===== src/rtl/instr_encoder_pkg.sv =====
// Shared LC-3b field types and the instr_encoder FSM state encoding.
// The READBACK state is present only when INSTR_ENCODER_READBACK_EN is defined.
package lc3b_types;

  typedef logic [15:0] lc3b_word;
  typedef logic [2:0]  lc3b_reg;
  typedef logic [5:0]  lc3b_offset6;
  typedef logic [8:0]  lc3b_offset9;
  typedef logic [4:0]  lc3b_imm5;
  typedef logic [10:0] lc3b_imm11;

  typedef enum logic [3:0] {
    op_br   = 4'h0,
    op_add  = 4'h1,
    op_ldb  = 4'h2,
    op_stb  = 4'h3,
    op_jsr  = 4'h4,
    op_and  = 4'h5,
    op_ldr  = 4'h6,
    op_str  = 4'h7,
    op_rti  = 4'h8,
    op_not  = 4'h9,
    op_ldi  = 4'ha,
    op_sti  = 4'hb,
    op_jmp  = 4'hc,
    op_shf  = 4'hd,
    op_lea  = 4'he,
    op_trap = 4'hf
  } lc3b_opcode;

  typedef enum logic [1:0] {
`ifdef INSTR_ENCODER_READBACK_EN
    S_READBACK = 2'd2,
`endif
    S_IDLE     = 2'd0,
    S_WRITE    = 2'd1
  } instr_encoder_state;

  localparam lc3b_word ADDR_STEP  = 16'd2;
  localparam lc3b_word COUNT_STEP = 16'd1;

  // Instruction words are 16-bit aligned in a byte-addressed memory.
  function automatic lc3b_word word_align(input lc3b_word a);
    return {a[15:1], 1'b0};
  endfunction

endpackage


===== src/rtl/instr_encoder_fifo.sv =====
// Small encoded-word FIFO sitting between the encoder and the memory-write FSM.
// Pointers wrap by natural overflow, so DEPTH must be a power of two (only 2 is used).
module instr_encoder_fifo
  import lc3b_types::*;
#(
  parameter int DEPTH = 2
) (
  input  logic     clk,
  input  logic     reset,
  input  logic     push_i,
  input  logic     pop_i,
  input  lc3b_word wdata_i,
  output lc3b_word rdata_o,
  output logic     full_o,
  output logic     empty_o
);

  localparam int PW = (DEPTH > 1) ? $clog2(DEPTH) : 1;
  localparam int CW = $clog2(DEPTH + 1);
  localparam logic [PW-1:0] PTR_ONE = 1;
  localparam logic [CW-1:0] CNT_ONE = 1;
  localparam logic [CW-1:0] CNT_MAX = DEPTH;

  lc3b_word      mem_q [DEPTH];
  logic [PW-1:0] rd_ptr_q;
  logic [PW-1:0] wr_ptr_q;
  logic [CW-1:0] cnt_q;
  logic          push_ok;
  logic          pop_ok;

  assign full_o  = (cnt_q == CNT_MAX);
  assign empty_o = (cnt_q == '0);
  assign push_ok = push_i && !full_o;
  assign pop_ok  = pop_i && !empty_o;
  assign rdata_o = mem_q[rd_ptr_q];

  always_ff @(posedge clk or posedge reset) begin
    if (reset) begin
      rd_ptr_q <= '0;
      wr_ptr_q <= '0;
      cnt_q    <= '0;
      for (int i = 0; i < DEPTH; i++) mem_q[i] <= '0;
    end else begin
      if (push_ok) begin
        mem_q[wr_ptr_q] <= wdata_i;
        wr_ptr_q        <= wr_ptr_q + PTR_ONE;
      end
      if (pop_ok) rd_ptr_q <= rd_ptr_q + PTR_ONE;
      case ({push_ok, pop_ok})
        2'b10:   cnt_q <= cnt_q + CNT_ONE;
        2'b01:   cnt_q <= cnt_q - CNT_ONE;
        default: cnt_q <= cnt_q;
      endcase
    end
  end

endmodule


===== src/rtl/instr_encoder.sv =====
// LC-3b field-tuple encoder feeding a sequential memory-write FSM via a 2-entry FIFO.
// Define INSTR_ENCODER_READBACK_EN to add a read-back verify pass after every write.
//
// state    | meaning
// ---------+------------------------------------------------------------
// IDLE     | waiting for the FIFO to hold a word; addr_load honoured here
// WRITE    | mem_write asserted with FIFO head at addr until mem_resp
// READBACK | mem_read at same addr until mem_resp, then compare to head
module instr_encoder
  import lc3b_types::*;
#(
  parameter int DEPTH = 2
) (
  input  logic        clk,
  input  logic        reset,
  input  logic        addr_load,
  input  logic [15:0] base_addr,
  input  logic        in_valid,
  output logic        in_ready,
  input  logic [3:0]  opcode,
  input  logic [2:0]  dest,
  input  logic [2:0]  src1,
  input  logic [2:0]  src2,
  input  logic [5:0]  offset6,
  input  logic [8:0]  offset9,
  input  logic [10:0] imm11,
  input  logic [4:0]  imm5,
  input  logic        imm5_enable,
  input  logic        imm11_enable,
  output logic [15:0] mem_address,
  output logic [15:0] mem_wdata,
  output logic        mem_write,
  output logic        mem_read,
  output logic [1:0]  mem_byte_enable,
  input  logic [15:0] mem_rdata,
  input  logic        mem_resp,
  output logic        busy,
  output logic [15:0] count,
  output logic        verify_error
);

  instr_encoder_state state_q;
  lc3b_word           addr_q;
  lc3b_word           count_q;
  lc3b_word           wdata_q;
  logic               mem_write_q;
  lc3b_opcode         op;
  lc3b_word           enc_word;
  lc3b_word           head;
  logic               push;
  logic               pop;
  logic               fifo_full;
  logic               fifo_empty;

  assign op = lc3b_opcode'(opcode);

  always_comb begin
    enc_word = '0;
    case (op)
      op_add, op_and:
        enc_word = imm5_enable ? {opcode, dest, src1, 1'b1, imm5}
                               : {opcode, dest, src1, 3'b000, src2};
      op_not:
        enc_word = {opcode, dest, src1, 6'h3f};
      op_br, op_lea:
        enc_word = {opcode, dest, offset9};
      op_jmp:
        enc_word = {opcode, 3'b000, src1, 6'h00};
      op_jsr:
        enc_word = imm11_enable ? {opcode, 1'b1, imm11}
                                : {opcode, 3'b000, src1, 6'h00};
      op_ldb, op_ldr, op_ldi, op_stb, op_str, op_sti, op_shf:
        enc_word = {opcode, dest, src1, offset6};
      op_trap:
        enc_word = {opcode, 4'h0, offset9[7:0]};
      op_rti:
        enc_word = {opcode, 12'h000};
      default:
        enc_word = '0;
    endcase
  end

  assign push = in_valid && in_ready;

  instr_encoder_fifo #(
    .DEPTH (DEPTH)
  ) u_fifo (
    .clk     (clk),
    .reset   (reset),
    .push_i  (push),
    .pop_i   (pop),
    .wdata_i (enc_word),
    .rdata_o (head),
    .full_o  (fifo_full),
    .empty_o (fifo_empty)
  );

  // Full is a flop-derived count, so in_ready never depends on in_valid.
  assign in_ready        = !fifo_full;
  assign busy            = (state_q != S_IDLE) || !fifo_empty;
  assign mem_address     = addr_q;
  assign mem_wdata       = wdata_q;
  assign mem_write       = mem_write_q;
  assign mem_byte_enable = 2'b11;
  assign count           = count_q;

`ifdef INSTR_ENCODER_READBACK_EN
  logic mem_read_q;
  logic verify_error_q;

  assign pop          = (state_q == S_READBACK) && mem_resp;
  assign mem_read     = mem_read_q;
  assign verify_error = verify_error_q;
`else
  logic unused_rdata;

  assign pop          = (state_q == S_WRITE) && mem_resp;
  assign mem_read     = 1'b0;
  assign verify_error = 1'b0;
  assign unused_rdata = ^mem_rdata;
`endif

  always_ff @(posedge clk or posedge reset) begin
    if (reset) begin
      state_q        <= S_IDLE;
      addr_q         <= '0;
      count_q        <= '0;
      wdata_q        <= '0;
      mem_write_q    <= 1'b0;
`ifdef INSTR_ENCODER_READBACK_EN
      mem_read_q     <= 1'b0;
      verify_error_q <= 1'b0;
`endif
    end else begin
      if (pop) begin
        addr_q  <= addr_q + ADDR_STEP;
        count_q <= count_q + COUNT_STEP;
      end
      case (state_q)
        S_IDLE: begin
          if (!fifo_empty) begin
            state_q     <= S_WRITE;
            mem_write_q <= 1'b1;
            wdata_q     <= head;
          end else if (addr_load) begin
            addr_q         <= word_align(base_addr);
            count_q        <= '0;
`ifdef INSTR_ENCODER_READBACK_EN
            verify_error_q <= 1'b0;
`endif
          end
        end
        S_WRITE: begin
          if (mem_resp) begin
            mem_write_q <= 1'b0;
`ifdef INSTR_ENCODER_READBACK_EN
            state_q     <= S_READBACK;
            mem_read_q  <= 1'b1;
`else
            state_q     <= S_IDLE;
`endif
          end
        end
`ifdef INSTR_ENCODER_READBACK_EN
        S_READBACK: begin
          if (mem_resp) begin
            mem_read_q <= 1'b0;
            state_q    <= S_IDLE;
            if (mem_rdata != head) verify_error_q <= 1'b1;
          end
        end
`endif
        default: begin
          state_q     <= S_IDLE;
          mem_write_q <= 1'b0;
        end
      endcase
    end
  end

endmodule


===== config.mk =====
export PLATFORM = asap7
export DESIGN_NAME = instr_encoder
export DESIGN_NICKNAME = d
export VERILOG_FILES = /design/src/rtl/instr_encoder_pkg.sv /design/src/rtl/instr_encoder_fifo.sv /design/src/rtl/instr_encoder.sv
export SDC_FILE = /design/constraint.sdc
export NUM_CORES = 1
export LEC_CHECK = 0
export ABC_AREA = 1
export BUFFER_PORTS_ARGS = -buffer_cell BUFx2_ASAP7_75t_R
export CORE_UTILIZATION = 57
export CORNER = BC
export CTS_CLUSTER_SIZE = 28
export DETAILED_ROUTE_END_ITERATION = 7
export PLACE_DENSITY = 0.83
export SYNTH_ARGS = -nofsm -noshare
export SYNTH_HDL_FRONTEND = slang
export SYNTH_HIERARCHICAL = 1
export SYNTH_MINIMUM_KEEP_SIZE = 0
export SYNTH_SLANG_ARGS = --single-unit

===== constraint.sdc =====
# times in ps, capacitances in fF
create_clock -name clk -period 230 [get_ports clk]
set_input_delay 46 -clock clk [delete_from_list [all_inputs] [get_ports clk]]
set_output_delay 46 -clock clk [all_outputs]
set_load 3 [all_outputs]

===== asap7_excerpts/config.mk =====
# Excerpt of asap7/config.mk
# The design's config.mk overrides what is set with ?=.
export DONT_USE_CELLS          = *x1p*_ASAP7* *xp*_ASAP7*
export DONT_USE_CELLS          += SDF* ICG*
export IO_PLACER_H             ?= M4
export IO_PLACER_V             ?= M5
export MIN_ROUTING_LAYER       ?= M2
export MIN_CLK_ROUTING_LAYER   ?= M4
export MAX_ROUTING_LAYER       ?= M7

===== asap7_excerpts/tech.lef =====
# Excerpt of asap7/lef/asap7_tech_1x_201209.lef
LAYER M1
  TYPE ROUTING ;
  DIRECTION VERTICAL ;
  PITCH 0.036 ;
  WIDTH 0.018 ;
END M1
LAYER M2
  TYPE ROUTING ;
  DIRECTION HORIZONTAL ;
  WIDTH 0.018 ;
  PITCH 0.045 0.036 ;
END M2
LAYER M3
  TYPE ROUTING ;
  DIRECTION VERTICAL ;
  PITCH 0.036 ;
  WIDTH 0.018 ;
END M3
LAYER M4
  TYPE ROUTING ;
  DIRECTION HORIZONTAL ;
  PITCH 0.048 ;
  WIDTH 0.024 ;
END M4
LAYER M5
  TYPE ROUTING ;
  DIRECTION VERTICAL ;
  PITCH 0.048 ;
  WIDTH 0.024 ;
END M5
LAYER M6
  TYPE ROUTING ;
  DIRECTION HORIZONTAL ;
  PITCH 0.064 ;
  WIDTH 0.032 ;
END M6
LAYER M7
  TYPE ROUTING ;
  DIRECTION VERTICAL ;
  PITCH 0.064 ;
  WIDTH 0.032 ;
  TYPE ROUTING ;
  DIRECTION VERTICAL ;
END M7
# Excerpt of asap7/lef/asap7sc7p5t_28_R_1x_220121a.lef
SITE asap7sc7p5t
  CLASS CORE ;
  SIZE 0.054 BY 0.270 ;
END asap7sc7p5t

===== asap7_excerpts/setRC.tcl =====
# Excerpt of asap7/setRC.tcl
# kohm/um and fF/um, for estimates until the routed wires are extracted.
set_layer_rc -layer M2 -resistance 4.62311E-02 -capacitance 1.84542E-01
set_layer_rc -layer M3 -resistance 3.63251E-02 -capacitance 1.53955E-01
set_layer_rc -layer M4 -resistance 2.03083E-02 -capacitance 1.89434E-01
set_layer_rc -layer M5 -resistance 1.93005E-02 -capacitance 1.71593E-01
set_layer_rc -layer M6 -resistance 1.18619E-02 -capacitance 1.76146E-01
set_layer_rc -layer M7 -resistance 1.25311E-02 -capacitance 1.47030E-01
set_wire_rc -signal -resistance 3.23151E-02 -capacitance 1.73323E-01
set_wire_rc -clock -resistance 5.13971E-02 -capacitance 1.44549E-01

===== asap7_excerpts/cells.lib =====
/* Excerpt of the cell library that the flow read, with its values unchanged. It holds, for a
   selection of cell families, the type with the most total area after synthesis (run 1). It also
   covers part of the worst setup path after layout (run 1). Some of that path's arcs have their
   delay table, with only the index points near the path's slews and loads. Further tables are
   examples, with their first few index points only. Units and nominal conditions, the same in each
   file, are given once. Other cells, attributes and tables are omitted. */
/* asap7/lib/NLDM/asap7sc7p5t_INVBUF_RVT_FF_nldm_220122.lib.gz */
library (asap7sc7p5t_INVBUF_RVT_FF_nldm_211120) {
  delay_model : table_lookup;
  capacitive_load_unit (1,ff);
  leakage_power_unit : "1pW";
  time_unit : "1ps";
  voltage_unit : "1V";
  nom_temperature : 0;
  nom_voltage : 0.77;
  operating_conditions (PVT_0P77V_0C) {
    process : 1;
    temperature : 0;
    voltage : 0.77;
  }
  lu_table_template (delay_template_7x7_x1) {
    variable_1 : input_net_transition;
    variable_2 : total_output_net_capacitance;
  }
  cell (BUFx2_ASAP7_75t_R) {
    area : 0.0729;
    pin (Y) {
      direction : output;
      function : "A";
      timing () {
        related_pin : "A";
        timing_sense : positive_unate;
        timing_type : combinational;
        cell_rise (delay_template_7x7_x1) {
          index_1 ("20, 40");
          index_2 ("2.88, 5.76");
          values ( \
            "19.4002, 23.4934", \
            "23.184, 27.2907" \
          );
        }
      }
    }
    pin (A) {
      direction : input;
      capacitance : 0.577042;
    }
  }
  cell (BUFx3_ASAP7_75t_R) {
    area : 0.08748;
    pin (Y) {
      direction : output;
      function : "A";
      timing () {
        related_pin : "A";
        timing_sense : positive_unate;
        timing_type : combinational;
        cell_fall (delay_template_7x7_x1) {
          index_1 ("10, 20, 40, 80");
          index_2 ("5.76, 11.52");
          values ( \
            "18.1104, 22.91", \
            "21.196, 26.0084", \
            "26.0286, 30.9357", \
            "32.795, 37.8172" \
          );
        }
      }
    }
    pin (A) {
      direction : input;
      capacitance : 0.693513;
    }
  }
}
/* asap7/lib/NLDM/asap7sc7p5t_OA_RVT_FF_nldm_211120.lib.gz */
library (asap7sc7p5t_OA_RVT_FF_nldm_211120) {
  cell (OAI21x1_ASAP7_75t_R) {
    area : 0.11664;
    leakage_power () {
      value : 91.5746;
    }
    pin (Y) {
      direction : output;
      function : "(!A1 * !A2) + (!B)";
    }
    pin (A1) {
      direction : input;
      capacitance : 1.23921;
    }
    pin (A2) {
      direction : input;
      capacitance : 1.07892;
    }
    pin (B) {
      direction : input;
      capacitance : 1.37889;
    }
  }
}
/* asap7/lib/NLDM/asap7sc7p5t_SIMPLE_RVT_FF_nldm_211120.lib.gz */
library (asap7sc7p5t_SIMPLE_RVT_FF_nldm_250407) {
  lu_table_template (delay_template_7x7) {
    variable_1 : input_net_transition;
    variable_2 : total_output_net_capacitance;
  }
  power_lut_template (power_template_7x7) {
    variable_1 : input_transition_time;
    variable_2 : total_output_net_capacitance;
  }
  cell (AND2x2_ASAP7_75t_R) {
    area : 0.08748;
    pin (Y) {
      direction : output;
      function : "(A * B)";
      timing () {
        related_pin : "A";
        timing_sense : positive_unate;
        timing_type : combinational;
        cell_fall (delay_template_7x7) {
          index_1 ("5, 10, 20");
          index_2 ("2.88, 5.76");
          values ( \
            "17.0451, 20.8803", \
            "18.7461, 22.5859", \
            "22.0731, 25.917" \
          );
        }
      }
    }
    pin (A) {
      direction : input;
      capacitance : 0.565527;
    }
    pin (B) {
      direction : input;
      capacitance : 0.577011;
    }
  }
  cell (NAND2x1_ASAP7_75t_R) {
    area : 0.08748;
    pin (Y) {
      direction : output;
      function : "(!A) + (!B)";
      timing () {
        related_pin : "B";
        timing_sense : negative_unate;
        timing_type : combinational;
        cell_rise (delay_template_7x7) {
          index_1 ("10, 20");
          index_2 ("1.44, 2.88");
          values ( \
            "9.91639, 13.8902", \
            "12.84, 17.2648" \
          );
        }
      }
    }
    pin (A) {
      direction : input;
      capacitance : 1.07898;
    }
    pin (B) {
      direction : input;
      capacitance : 1.08055;
    }
  }
  cell (NAND3x2_ASAP7_75t_R) {
    area : 0.2916;
    cell_leakage_power : 218.325;
    leakage_power () {
      value : 218.325;
    }
    pin (Y) {
      direction : output;
      function : "(!A) + (!B) + (!C)";
      internal_power () {
        related_pin : "C";
        rise_power (power_template_7x7) {
          index_1 ("5, 10, 20");
          index_2 ("1.44, 2.88");
          values ( \
            "2.45614, 2.45969", \
            "2.41809, 2.42623", \
            "2.39314, 2.39688" \
          );
        }
      }
    }
    pin (A) {
      direction : input;
      capacitance : 2.8911;
    }
    pin (B) {
      direction : input;
      capacitance : 2.82094;
    }
    pin (C) {
      direction : input;
      capacitance : 2.6173;
    }
  }
  cell (NOR2x1_ASAP7_75t_R) {
    area : 0.08748;
    cell_leakage_power : 45.8729;
    leakage_power () {
      value : 45.8729;
    }
    pin (Y) {
      direction : output;
      function : "(!A * !B)";
    }
    pin (A) {
      direction : input;
      capacitance : 1.08944;
    }
    pin (B) {
      direction : input;
      capacitance : 1.10419;
    }
  }
}
/* asap7/lib/NLDM/asap7sc7p5t_SEQ_RVT_FF_nldm_220123.lib */
library (asap7sc7p5t_SEQ_RVT_FF_nldm_220123) {
  lu_table_template (delay_template_7x7) {
    variable_1 : input_net_transition;
    variable_2 : total_output_net_capacitance;
  }
  power_lut_template (passive_power_template_7x1) {
    variable_1 : input_transition_time;
  }
  cell (DFFASRHQNx1_ASAP7_75t_R) {
    area : 0.37908;
    leakage_power () {
      value : 190.671;
    }
    pin (QN) {
      direction : output;
      function : "IQN";
      timing () {
        related_pin : "CLK";
        timing_sense : non_unate;
        timing_type : rising_edge;
        cell_fall (delay_template_7x7) {
          index_1 ("5, 10, 20, 40");
          index_2 ("1.44, 2.88");
          values ( \
            "40.4407, 46.7566", \
            "41.9779, 48.2945", \
            "44.7739, 51.0991", \
            "48.9207, 55.2367" \
          );
        }
      }
    }
    pin (CLK) {
      direction : input;
      capacitance : 0.503152;
      internal_power () {
        when : "(!D * !RESETN * !SETN * !QN)";
        rise_power (passive_power_template_7x1) {
          index_1 ("5, 10");
          values ( \
            "0.3345, 0.32966" \
          );
        }
      }
    }
    pin (D) {
      direction : input;
      capacitance : 0.623429;
    }
    pin (RESETN) {
      direction : input;
      capacitance : 0.802909;
    }
    pin (SETN) {
      direction : input;
      capacitance : 1.16446;
    }
    ff (IQN,IQNN) {
      clear : "!SETN";
      clocked_on : "CLK";
      next_state : "!D";
      preset : "!RESETN";
    }
  }
}

; Word-level counts from Yosys, hierarchy flattened
; Cells that the tools add are included.
[word_totals]
regBits = 87
inputBits = 83
out_inout_bits = 55
word_cells = 85
[classes]
n_addsub = 6
magnitude_cmp = 3
eq_ne = 21
n_mux = 24
n_bitwise = 3
n_reduce_logical = 18
[op_table]
columns = operator, n
row1 = 16-bit 2-to-1 mux, 12
row2 = 16-bit case mux with 8 select lines, 1
row3 = 32-bit bitwise mux, 1
row4 = "4-bit equality test, second input constant", 8
row5 = "16-bit by 1-bit adder with 16-bit output, second input constant", 1
row6 = "16-bit by 2-bit adder with 16-bit output, second input constant", 1
row7 = 16-bit demux with 1-bit select, 1
row8 = "4-bit by 3-bit equality test with 1-bit output, second input constant", 4
row9 = 12-bit 2-to-1 mux, 1
row10 = "4-bit by 2-bit equality test with 1-bit output, second input constant", 2
row11 = 2-bit case mux with 2 select lines, 2
row12 = 7-bit OR reduction, 1
row13 = 6-bit 2-to-1 mux, 1
row14 = 1-bit logical AND, 5
row15 = "2-bit by 1-bit equality test with 1-bit output, second input constant", 2
row16 = "2-bit equality test, second input constant", 2
row17 = "4-bit by 1-bit equality test with 1-bit output, second input constant", 1
row18 = "2-bit greater-or-equal comparator, second input constant", 2
row19 = 2-bit logical NOT, 2
row20 = 4-bit logical NOT, 1
row21 = 2-bit 2-to-1 mux, 2
row22 = "2-bit inequality test, second input constant", 2
row23 = 1-bit NOT with 2-bit output, 2
row24 = 2-bit AND reduction, 2
row25 = other kinds (11), 16

; Depth between registers and ports, before layout
; Gate-level depths: netlist (run 1).
[depth]
depth_word = 6
depth_mapped = 11

; Hierarchy
; Netlist (run 1), hierarchy kept.
[by_module_without_submodules]
columns = module, n_inst, cells_per_inst, area_per_inst_um2
row1 = instr_encoder, 1, 385, 47.837
row2 = instr_encoder_fifo, 1, 239, 39.453

; Least setup slack after synthesis (run 1)
; No wires, ideal clock.
[synth_path]
kind = reg2reg
startpoint = register u_fifo.cnt_q[0]
endpoint = register u_fifo/mem_q[28] in the netlist's numbering
arrival_time_ps = 198.7
required_ps = 215.0
setup_slack_ps = 16.4
stages_incl_launch_ff = 12
n_path_buf = 3
period_less_slack_ps = 213.6
path_cell_list = DFFASRHQNx1 INVx2 NOR2x1 INVx1 AND2x2 BUFx6f INVx2 AOI21x1 BUFx6f BUFx12f NAND3x1 NAND2x2
[synth_via]
elab_chain_len = 4
[synth_rtl]
columns = element, line
row1 = from (decl), instr_encoder_fifo.sv:27  ; logic [CW-1:0] cnt_q;
row2 = from (signal assigned), instr_encoder_fifo.sv:50  ; 2'b10: cnt_q <= cnt_q + CNT_ONE;
row3 = from (signal assigned), instr_encoder_fifo.sv:51  ; 2'b01: cnt_q <= cnt_q - CNT_ONE;
row4 = from (signal assigned), instr_encoder_fifo.sv:52  ; default: cnt_q <= cnt_q;
row5 = 2-bit equality test, instr_encoder_fifo.sv:31  ; assign full_o = (cnt_q == CNT_MAX);
row6 = net fifo_full, instr_encoder.sv:52  ; logic fifo_full;
row7 = 1-bit logical NOT, instr_encoder.sv:99  ; assign in_ready = !fifo_full;
row8 = net in_ready, instr_encoder.sv:19  ; output logic in_ready,
row9 = 1-bit logical AND, instr_encoder.sv:83  ; assign push = in_valid && in_ready;
row10 = net push, instr_encoder.sv:50  ; logic push;
row11 = 1-bit logical AND, instr_encoder_fifo.sv:33  ; assign push_ok = push_i && !full_o;
row12 = "to (signal, indexed assignment)", instr_encoder_fifo.sv:45  ; mem_q[wr_ptr_q] <= wdata_i;
row13 = to (decl), instr_encoder_fifo.sv:24  ; lc3b_word mem_q [DEPTH];
; The timed path passes the listed nets, and every way through them passes these cells.
; A chain may end at the register's enable or synchronous reset.

; Worst setup path after layout (run 1)
[layout_path]
startpoint = register u_fifo.cnt_q[1]
endpoint = output port busy
[layout_via]
elab_chain_len = 3
[layout_rtl]
columns = element, line
row1 = 2-bit logical NOT, instr_encoder_fifo.sv:32  ; assign empty_o = (cnt_q == '0);
row2 = net fifo_empty, instr_encoder.sv:53  ; logic fifo_empty;
row3 = 1-bit logical NOT, instr_encoder.sv:100  ; assign busy = (state_q != S_IDLE) || !fifo_empty;
row4 = 1-bit logical OR, instr_encoder.sv:100
row5 = to (decl), instr_encoder.sv:37  ; output logic busy,
; The timed path passes the listed nets, and every way through them passes these cells.

; Use of the excerpt's cells after synthesis (run 1)
[synth_cell_usage]
columns = cell, n, total_area_um2
row1 = DFFASRHQNx1, 84, 31.843
row2 = NAND3x2, 25, 7.290
row3 = NOR2x1, 70, 6.124
row4 = OAI21x1, 52, 6.065
row5 = NAND2x1, 27, 2.362
row6 = AND2x2, 21, 1.837
row7 = BUFx2, 17, 1.239
row8 = BUFx3, 1, 0.087
row9 = other types (28), 327, 30.443
row10 = all cells, 624, 87.290

; Slew, load and delay along the final worst setup path (run 1)
; With extracted wires. A load is pins plus wire; the timer also models wire resistance, so a delay can differ from the table's value at that load.
[layout_launch]
kind = reg2out
launch_clock_arrival_ps = 47.3
[layout_arcs]
columns = cell, pins, edges, input_wire_delay_ps, in_slew_ps, load_cap_fF, cell_delay_ps
row1 = DFFASRHQNx1, CLK to QN, rise to fall, 0.0, 17.8, 1.99, 46.5
row2 = BUFx3, A to Y, fall to fall, 0.2, 22.7, 7.88, 23.2
row3 = AND2x2, A to Y, fall to fall, 0.3, 17.6, 3.16, 21.5
row4 = NAND2x1, B to Y, fall to rise, 0.3, 11.9, 1.65, 11.0
row5 = BUFx2, A to Y, rise to rise, 0.2, 26.3, 3.23, 20.9
[layout_capture]
arrival_time_ps = 171.6
required_ps = 184.0
setup_slack_ps = 12.4

==> results of run 1 <==
## cells in the final DEF (no fill, tap or decap), drive strengths merged
| master | n |
|---|---|
| AO21 | 51 |
| BUF | 149 |
| DFFASRHQN | 84 |
| AND3 | 21 |
| TIELO | 3 |
| AO22 | 4 |
| OA211 | 2 |
| OAI21 | 52 |
| XOR2 | 6 |
| AOI211 | 1 |
| OAI22 | 5 |
| NAND3 | 36 |
| NAND2 | 61 |
| OA21 | 18 |
| NOR3 | 3 |
| INV | 123 |
| AND2 | 21 |
| TIEHI | 86 |
| NOR2 | 79 |
| AND4 | 1 |
| AOI21 | 19 |
| OR4 | 5 |
## through the flow
stage / area [µm²] / utilization, % / hold WS, ps / power, mW
2_1_floorplan: 91.1 / - / 41.0 / 2.66
3_3_place_gp: 101 / 67.4 / 43.3 / 2.86
3_5_place_dp: 101 / 67.4 / 43.5 / 2.89
4_1_cts: 103 / 68.6 / 6.73 / 3.25
5_1_grt: 103 / 68.6 / 4.92 / 3.35
6_report: 103 / 68.6 / 7.55 / 3.24
## Yosys cell counts (all sizes together)
cell       count  area [µm²]
OA211          2       0.233
XOR2           6       0.977
AND2          21        1.84
OAI21         52        6.07
AND3          21        2.07
TIEHI          2      0.0875
NAND2         61        7.32
OA21          18        1.84
AOI21         19        2.22
BUF           32        3.72
AOI211         1       0.175
NOR3           3       0.481
NOR2          79        7.44
AO22           4       0.525
AO21          51        4.48
NAND3         36        9.05
INV          120        5.55
OAI22          5       0.729
TIELO          1      0.0437
OR4            5       0.510
DFFASRHQN     84        31.8
AND4           1       0.102
## where the power goes
part	internal, mW	switching, mW	total (mW)	leakage [nW]
registers	0.829	0.175	1.00	9.33
logic	0.725	1.15	1.87	41.3
clock network	0.174	0.188	0.362	1.41
## cell families after synthesis
kind of cell | after synthesis
AOI/OAI and AO/OA | 152
xor gates and xnor gates | 6
buffers and inverters | 152
DFF | 84
other | 3
and+or+nand+nor | 227
## final cells by class
type	instances	area, µm²	share of cell area (%)
Multi-Input combinational cell	385	46.0	44.8
Sequential cell	84	31.8	31.0
Timing Repair Buffer	136	10.9	10.6
Inverter	120	5.55	5.41
Tie cell	89	3.89	3.79
Tap cell	90	2.62	2.56
Clock buffer	13	1.57	1.53
Clock inverter	3	0.219	0.213
## registers in the layout, summed over array words and instances (netlist names)
register         cells
count               16
mem_write            1
u_fifo/wr_ptr_q      1
u_fifo/rd_ptr_q      1
mem_address         15
u_fifo/mem_q        32
mem_wdata           16
u_fifo/cnt_q         2
## metal layers
layer	GRT usage, %	routed length, µm	vias up
M1	-	-	2245
M3	18.2	728	326
M7	0	0	-
M2	20.9	546	3016
M6	0	0	0
M5	3.01	49	0
M4	2.97	164	67
## how the worst min path moves through the flow
stage               slack [ps]                       end               start
detailed placement          43        count[5]$_DFF_PP0_  count[5]$_DFF_PP0_
global placement            43        count[5]$_DFF_PP0_  count[5]$_DFF_PP0_
finish                       8  mem_address[1]$_DFF_PP0_        base_addr[1]
global route                 5  mem_address[1]$_DFF_PP0_        base_addr[1]
CTS                          7  mem_address[1]$_DFF_PP0_        base_addr[1]
floorplan                   41        count[5]$_DFF_PP0_  count[5]$_DFF_PP0_
## worst reg2reg max path, stage by stage (launching register included)
cell and delay, ps:
DFFASRHQNx1 48, INVx2 13, NOR2x1 13, INVx1 11, AND2x2 24, INVx2 8, AOI21x1 19, BUFx24 29
NAND3x2 26, NAND2x2 9
==> impl_metrics.yaml, run 1 <==
clock_network:
  clock_slew_at_the_register_clock_pins_of_the_worst_setup_and_hold_paths_ps: 20
  cts_htree_levels: 3
  cts_repair_resize_count: 0
  cts_max_path_buffers: 2
  postCtsHoldBufs: 0
  insertion_delay_ps: 48
  clkSinkCount: 84
  clock_tree_from_tritoncts: "done"
  tritoncts.num_buffers: 9
  clock_tree.root_cell: "BUFx4"
  post-cts-setup-buffers: 0
grt:
  grt_pass1_wl_um: 2530
  grt.total_usage_pct: 9.21
  first_global_vias: 5538
  grt_overflow: 0
  grt_start_max_net_pins: 37
placed_design:
  globalplace.congestion: 0.547
  hpwl_um: 1190
  io_buffer_count: 115
  dp_slack_ps: 8.39
  placed_cells_incl_taps: 903
synth:
  synthesis.area_per_instance_um2: 0.140
  yosysSeqAreaShare_pct: 36.5
  synth-xor-area-share_pct: 1.12
  dominant_combinational_cell_family_by_area_after_synthesis: "simple AND/OR/NAND/NOR gates"
  yosysWarningCount: 33
  yosys.area_share.simple_pct: 33.0
  postSynthRegisterBits: 84
  adder_cell_share_of_the_synthesized_area_pct: 0
  syn_inst: 624
  synth-compound-area-share_pct: 18.6
  netlist_area_um2: 87.3
  synth.lib_cells_used.distinct: 36
worst_hold_path:
  number_of_instances_on_the_worst_hold_path: 2
  timing.hold.worst.class: "input pin to flip-flop"
critical_path:
  cp-endpoint: "busy"
  cp.buffers_inverters: 2
  critical_register_to_register_path_endpoint: "u_fifo/mem_q[22]$_DFFE_PP0P_"
  worst_path_largest_cell_delay_ps: 46
  worst_r2r_path_depth: 9
  regToRegSetupSlack_ps: 15
  critical_path.startpoint_type: "flip-flop"
  end_kind: "primary output"
  cp_num_cells: 4
  crit_path_start: "u_fifo/cnt_q[1]$_DFFE_PP0P_"
  arr_time_crit_path_ps: 172
  cp_slowest_cell: "DFFASRHQNx1"
  cpLargestDelayFamily: "flip-flops"
  worstSetupPathType: "flip-flop to primary output"
  timing.critical_path.required_ps: 184
  cp_max_fo: 7
  r2r-start: "u_fifo/cnt_q[0]$_DFFE_PP0P_"
  cp_cell_sequence: "BUFx3, AND2x2, NAND2x1, BUFx2"
detailed_routing:
  drt-total-wl_um: 1490
  first_iter_violations: 138
  route.detailed.wl_per_inst_um: 1.62
  detail_route.drc_violations: 0
  drt_pre_antenna_iters: 4
  vias_per_cell: 6.15
  antenna_violating_nets_left: 0
  vias: 5654
flow_run:
  max-cap-violations: 0
timing:
  setup-violations-final: 0
  timing.clock.skew_ps: 3.62
  grt_setup_unrepaired: "no"
  maxSlewHeadroom_pct: 65.7
  final_hold_viol_count: 0
  post_route_clock_period_utilization_pct: 94.6
  postLayoutSetupSlackWorst_ps: 12.4
  report.final.slew_viol_count: 0
  fmaxAchievable_mhz: 4590
  totalNegativeSetupSlack_ps: 0
  worst_pin_slew_ps: 110
  finalWorstPathRequiredPeriod_ps: 218
layout:
  stdcell_count: 920
  area.growth.synth_to_final_pct: 17.6
  antenna_cells: 0
  post_route_cells_drive_above_1_share_pct: 34.0
  fill_cells: 723
  final_nets: 908
floorplan:
  die-height_um: 14.4
  die_w_um: 14.4
  start_util_pct: 58.4
  die-area_um2: 207
  design.core.area_um2: 150
  placement_rows: 45
  io_pins: 138
status:
  outcome: "finished, final reports clean"
power_and_ir_drop:
  peak_supply_drop_uv: 9030
  power_leakage_nw: 52.0
  power_per_cell_area_mw_per_mm2: 31500
Note: power is estimated with default switching activity, not from simulation.
==> inputs of run 2 (changes only) <==
Settings changed: CORE_UTILIZATION 57 to 56, SYNTH_HIERARCHICAL 1 to not set, SYNTH_MINIMUM_KEEP_SIZE 0 to not set.
==> impl_metrics.yaml, run 2 <==
detailed_routing:
  first_iter_violations: 81
  route.detailed.wl_per_inst_um: 1.68
  drt_pre_antenna_iters: 2
  vias_per_cell: 6.33
  topRoutingLayerUsed: "M5"
  wl_m3_um: 703
  drt-total-wl_um: 1470
  detail_route.wirelength.m2_um: 534
  vias: 5541
  detail_route.drc_violations: 0
  m4RoutedLength_um: 158
  antenna_violating_nets_left: 0
timing:
  worst_hold_slack_ps: 9.11
  timing.clock.skew_ps: 2.92
  totalNegativeSetupSlack_ps: 0
  fmaxAchievable_mhz: 4480
  post_route_clock_period_utilization_pct: 97.0
  finalWorstPathRequiredPeriod_ps: 223
  maxSlewHeadroom_pct: 72.3
  grt_setup_unrepaired: "no"
  setup-violations-final: 0
  worst_pin_slew_ps: 88.6
  final_hold_viol_count: 0
  report.final.slew_viol_count: 0
grt:
  grt.total_usage_pct: 9.74
  first_global_vias: 5346
  grt_pass1_wl_um: 2430
  grt_overflow: 0
  grt_start_max_net_pins: 30
clock_network:
  cts_repair_resize_count: 0
  clock_tree_from_tritoncts: "done"
  tritoncts.num_buffers: 9
  cts_htree_levels: 3
  insertion_delay_ps: 48
  cts_max_path_buffers: 2
  clock_tree.root_cell: "BUFx4"
  clock_slew_at_the_register_clock_pins_of_the_worst_setup_and_hold_paths_ps: 18
  clkSinkCount: 84
floorplan:
  io_pins: 138
  design.core.area_um2: 136
  die-height_um: 13.8
  die-area_um2: 189
  placement_rows: 43
  start_util_pct: 56.9
  die_w_um: 13.8
worst_hold_path:
  timing.hold.worst.class: "input pin to flip-flop"
synth:
  synth_area_leader_cell: "DFFASRHQNx1"
  netlist_area_um2: 77.4
  postSynthRegisterBits: 84
  syn_inst: 589
  yosysSeqAreaShare_pct: 41.1
  synth-async-reset-ratio_pct: 100
  synth.lib_cells_used.distinct: 33
  yosysMostFrequentCell: "INVx1"
  yosysWarningCount: 1
  synthDominantCellAreaShare_pct: 41.1
  synthesis.area_per_instance_um2: 0.131
  top_cells_by_area_in_the_synthesized_netlist: "DFFASRHQNx1, NAND2x1, NOR2x1"
  dominantRegCellSynth: "DFFASRHQNx1"
  synth_commonest_cells: "INVx1, DFFASRHQNx1, NAND2x1, NOR2x1, AO21x1"
layout:
  area.growth.synth_to_final_pct: 19.4
  commonest_non_fill_non_tap_cells_in_the_layout: "BUFx2, TIEHIx1, INVx1, DFFASRHQNx1, NAND2x1"
  finish.utilization_pct: 68.0
  max_flop_register: "u_fifo.mem_q"
  stdcell_count: 875
  post_route_cells_drive_above_1_share_pct: 31.4
  antenna_cells: 0
  final_nets: 868
  max_ffs_per_register: 32
  mostFrequentLayoutCell: "BUFx2"
critical_path:
  worst_path_largest_cell_delay_ps: 56
  timing.critical_path.required_ps: 184
  cp_cell_sequence: "AND3x1, BUFx3, INVx1, BUFx2"
  arr_time_crit_path_ps: 177
  critical_path.startpoint_type: "flip-flop"
  end_kind: "primary output"
  worstSetupPathType: "flip-flop to primary output"
  cp_max_fo: 9
  cp.buffers_inverters: 3
  cp_slowest_cell: "DFFASRHQNx1"
  cpLargestDelayFamily: "flip-flops"
placed_design:
  io_buffer_count: 115
  placed_cells_incl_taps: 859
  globalplace.congestion: 0.543
  hpwl_um: 1170
status:
  outcome: "finished, final reports clean"
flow_run:
  max-cap-violations: 0
power_and_ir_drop:
  power_per_cell_area_mw_per_mm2: 34400
  power_leakage_nw: 46.4
  peak_supply_drop_uv: 12400
==> run 2: cell types whose count changed after synthesis, moves of 7 or more <==
cell	before	now
NAND2x2	34	7
NAND3x2	25	0
NAND3x1	11	4
NAND2x1	27	65
NOR2x1	70	55
OA21x2	18	25
INVx1	107	86
OAI21x1	52	30
AND2x2	21	43
AOI21x1	19	36
AND3x1	19	26
==> run 2: area by class of cell <==
class | count | area, µm²
clock buffers | 15 | 1.88
fillers | 746 | 43.6
inverters | 93 | 4.21
multi-input cells | 380 | 38.4
flip-flops and latches | 84 | 31.8
well taps | 86 | 2.51
tie cells | 89 | 3.89
repair buffers | 128 | 9.75
==> run 2: final timing paths <==
kind,start,to,slack [ps],cells past startpoint
setup / recovery,mem_write$_DFFE_PP0P_,busy,7,4
hold / removal,base_addr[5],mem_address[5]$_DFF_PP0_,9,3
setup reg to reg,mem_write$_DFFE_PP0P_,count[9]$_DFF_PP0_,31,5
hold reg to reg,count[15]$_DFF_PP0_,count[15]$_DFF_PP0_,48,2
max in group asynchronous,reset,mem_address[14]$_DFF_PP0_,163,3
min in group asynchronous,reset,mem_wdata[3]$_DFFE_PP0P_,10,2
==> run 2: per-stage QoR <==
step | total power [mW] | instance area, µm² | setup slack (ps)
global route | 3.29 | 92.5 | 1.06
floorplan | 2.51 | 81.2 | 31.6
finish | 3.18 | 92.5 | 6.95
detailed placement | 2.81 | 90.5 | 23.5
CTS | 3.18 | 92.4 | 3.44
global placement | 2.78 | 90.5 | 29.1
==> run 2: worst min-delay path, stage by stage <==
cell,delay (ps)
BUFx2,11
NOR2x1,7
AOI21x1,6
==> run 2: per-layer routing <==
metal	GRT usage, %	vias to the layer above
M1	-	2150
M2	21.9	2972
M3	19.2	343
M4	3.23	76
M5	3.59	0
M6	0	0
M7	0	-
==> run 2: cell families after synthesis <==
family | count (synthesis) | synth area share (%)
buffers and inverters | 123 | 9.19
AO/OA/AOI/OAI | 145 | 19.7
flip-flops | 84 | 41.1
AND/OR/NAND/NOR | 224 | 27.6
XOR/XNOR | 11 | 2.32
other | 2 | 0.113
==> run 2: what timing repair did <==
action                     4_1_cts  5_1_grt
setup buffers                    0        1
setup endpoints to repair        0        1
hold buffers                     0        0
==> run 2: report_power, final <==
group          switching, mW  total, mW  internal, mW
logic                  0.900       1.67         0.768
clock network          0.177      0.378         0.202
registers              0.200       1.13         0.930
==> inputs of run 3 (changes only) <==
Clock period 230 ps to 220 ps, I/O delays scaled along.
==> impl_metrics.yaml, run 3 (synthesis results as in run 2) <==
clock_network:
  cts_htree_levels: 3
  clock_tree.root_cell: "BUFx4"
  tritoncts.num_buffers: 9
  clock_tree_from_tritoncts: "done"
  clock_slew_at_the_register_clock_pins_of_the_worst_setup_and_hold_paths_ps: 19
  cts_max_path_buffers: 2
  insertion_delay_ps: 48
  clkSinkCount: 84
timing:
  final_hold_viol_count: 0
  maxSlewHeadroom_pct: 72.1
  worst_pin_slew_ps: 89.4
  grt_setup_unrepaired: "no"
  fmaxAchievable_mhz: 4710
  totalNegativeSetupSlack_ps: 0
  setup-violations-final: 0
  finalWorstPathRequiredPeriod_ps: 212
  timing.clock.skew_ps: 3.39
  post_route_clock_period_utilization_pct: 96.6
  report.final.slew_viol_count: 0
  worst_hold_slack_ps: 6.55
detailed_routing:
  first_iter_violations: 74
  vias_per_cell: 6.21
  vias: 5469
  detail_route.drc_violations: 0
  drt_pre_antenna_iters: 3
  antenna_violating_nets_left: 0
  drt-total-wl_um: 1460
  route.detailed.wl_per_inst_um: 1.65
critical_path:
  critical_path.startpoint_type: "flip-flop"
  timing.critical_path.required_ps: 176
  cp_max_fo: 4
  arr_time_crit_path_ps: 168
  end_kind: "primary output"
  worstSetupPathType: "flip-flop to primary output"
layout:
  post_route_cells_drive_above_1_share_pct: 32.1
  max_flop_register: "u_fifo.mem_q"
  stdcell_count: 881
  commonest_non_fill_non_tap_cells_in_the_layout: "BUFx2, TIEHIx1, INVx1, DFFASRHQNx1, NAND2x1"
  final_cell_area_um2: 93.1
  mostFrequentLayoutCell: "BUFx2"
  antenna_cells: 0
  final_nets: 873
  area.growth.synth_to_final_pct: 20.3
  max_ffs_per_register: 32
floorplan:
  design.core.area_um2: 136
  start_util_pct: 56.9
  die-height_um: 13.8
  io_pins: 138
  die_w_um: 13.8
  die-area_um2: 189
  placement_rows: 43
grt:
  grt.total_usage_pct: 9.57
  grt_util_m2_pct: 22.2
  grt_start_max_net_pins: 38
  grt_overflow: 0
  globalRoutem3Util_pct: 18.7
  first_global_vias: 5324
  grt_peak_use_layer: "M2"
  grt_pass1_wl_um: 2420
  groute.layer.m4.usage_pct: 2.75
placed_design:
  placed_cells_incl_taps: 860
  hpwl_um: 1160
  io_buffer_count: 115
  globalplace.congestion: 0.544
  placement.cell_area_um2: 90.6
power_and_ir_drop:
  peak_supply_drop_uv: 13600
  power_leakage_nw: 47.2
  power_per_cell_area_mw_per_mm2: 36100
  fin_total_pwr_mw: 3.36
worst_hold_path:
  timing.hold.worst.class: "input pin to flip-flop"
status:
  outcome: "finished, final reports clean"
flow_run:
  max-cap-violations: 0
==> run 3: cell count changes in the layout (fill, tap and decap cells not counted) <==
| cell | before | now |
|---|---|---|
| BUFx3 | 9 | 12 |
| BUFx6f | 4 | 6 |
| AND3x1 | 26 | 25 |
| AND3x2 | 0 | 1 |
| BUFx2 | 117 | 116 |
| INVx3 | 0 | 1 |
| INVx4 | 1 | 2 |
==> run 3: path summary, 6_finish.rpt <==
kind / startpoint / end / slack [ps] / cells after the start
max: mem_write$_DFFE_PP0P_ / busy / 8 / 5
min: base_addr[5] / mem_address[5]$_DFF_PP0_ / 7 / 3
max reg2reg: mem_write$_DFFE_PP0P_ / count[9]$_DFF_PP0_ / 23 / 6
min reg2reg: u_fifo.mem_q[19]$_DFFE_PP0P_ / u_fifo.mem_q[19]$_DFFE_PP0P_ / 47 / 2
max in group asynchronous: reset / count[6]$_DFF_PP0_ / 145 / 3
min in group asynchronous: reset / mem_wdata[6]$_DFFE_PP0P_ / 9 / 2
==> run 3: repair_timing <==
action                     in CTS  in global routing
resized for setup               1                  1
setup endpoints to repair       1                  1
setup buffers                   2                  3
hold buffers                    0                  0
==> run 3: layer usage <==
layer  routed length [µm]  share of wire (%)
M2                    548                 38
M3                    698                 48
M4                    144                9.9
M5                     63                4.3
M6                      0                  0
M7                      0                  0
==> run 3: area by class of cell <==
class | count | area (µm²)
Tap cell | 86 | 2.51
Fill cell | 753 | 42.9
Timing Repair Buffer | 133 | 10.3
Multi-Input combinational cell | 380 | 38.4
Clock buffer | 14 | 1.81
Tie cell | 89 | 3.89
Clock inverter | 2 | 0.160
Sequential cell | 84 | 31.8
Inverter | 93 | 4.21
==> run 3: critical path, cell delays in order, from the launching register on <==
cell and delay (ps):
DFFASRHQNx1 45, BUFx3 17, AND3x2 23, BUFx6f 14, INVx1 6, BUFx2 17
==> run 3: power by group <==
group / total (mW) / internal, mW / switching [mW]
registers: 1.18 / 0.972 / 0.204
clock network: 0.403 / 0.210 / 0.193
logic: 1.78 / 0.827 / 0.951
total: 3.36 / 2.01 / 1.35
==> run 3: through the flow <==
stage / utilization, % / worst slack (ps)
2_1_floorplan: - / 23.6
3_5_place_dp: 66.6 / 17.3
5_1_grt: 68.4 / 1.76
4_1_cts: 68.2 / 0.942
6_report: 68.4 / 7.53
3_3_place_gp: 66.6 / 21.0
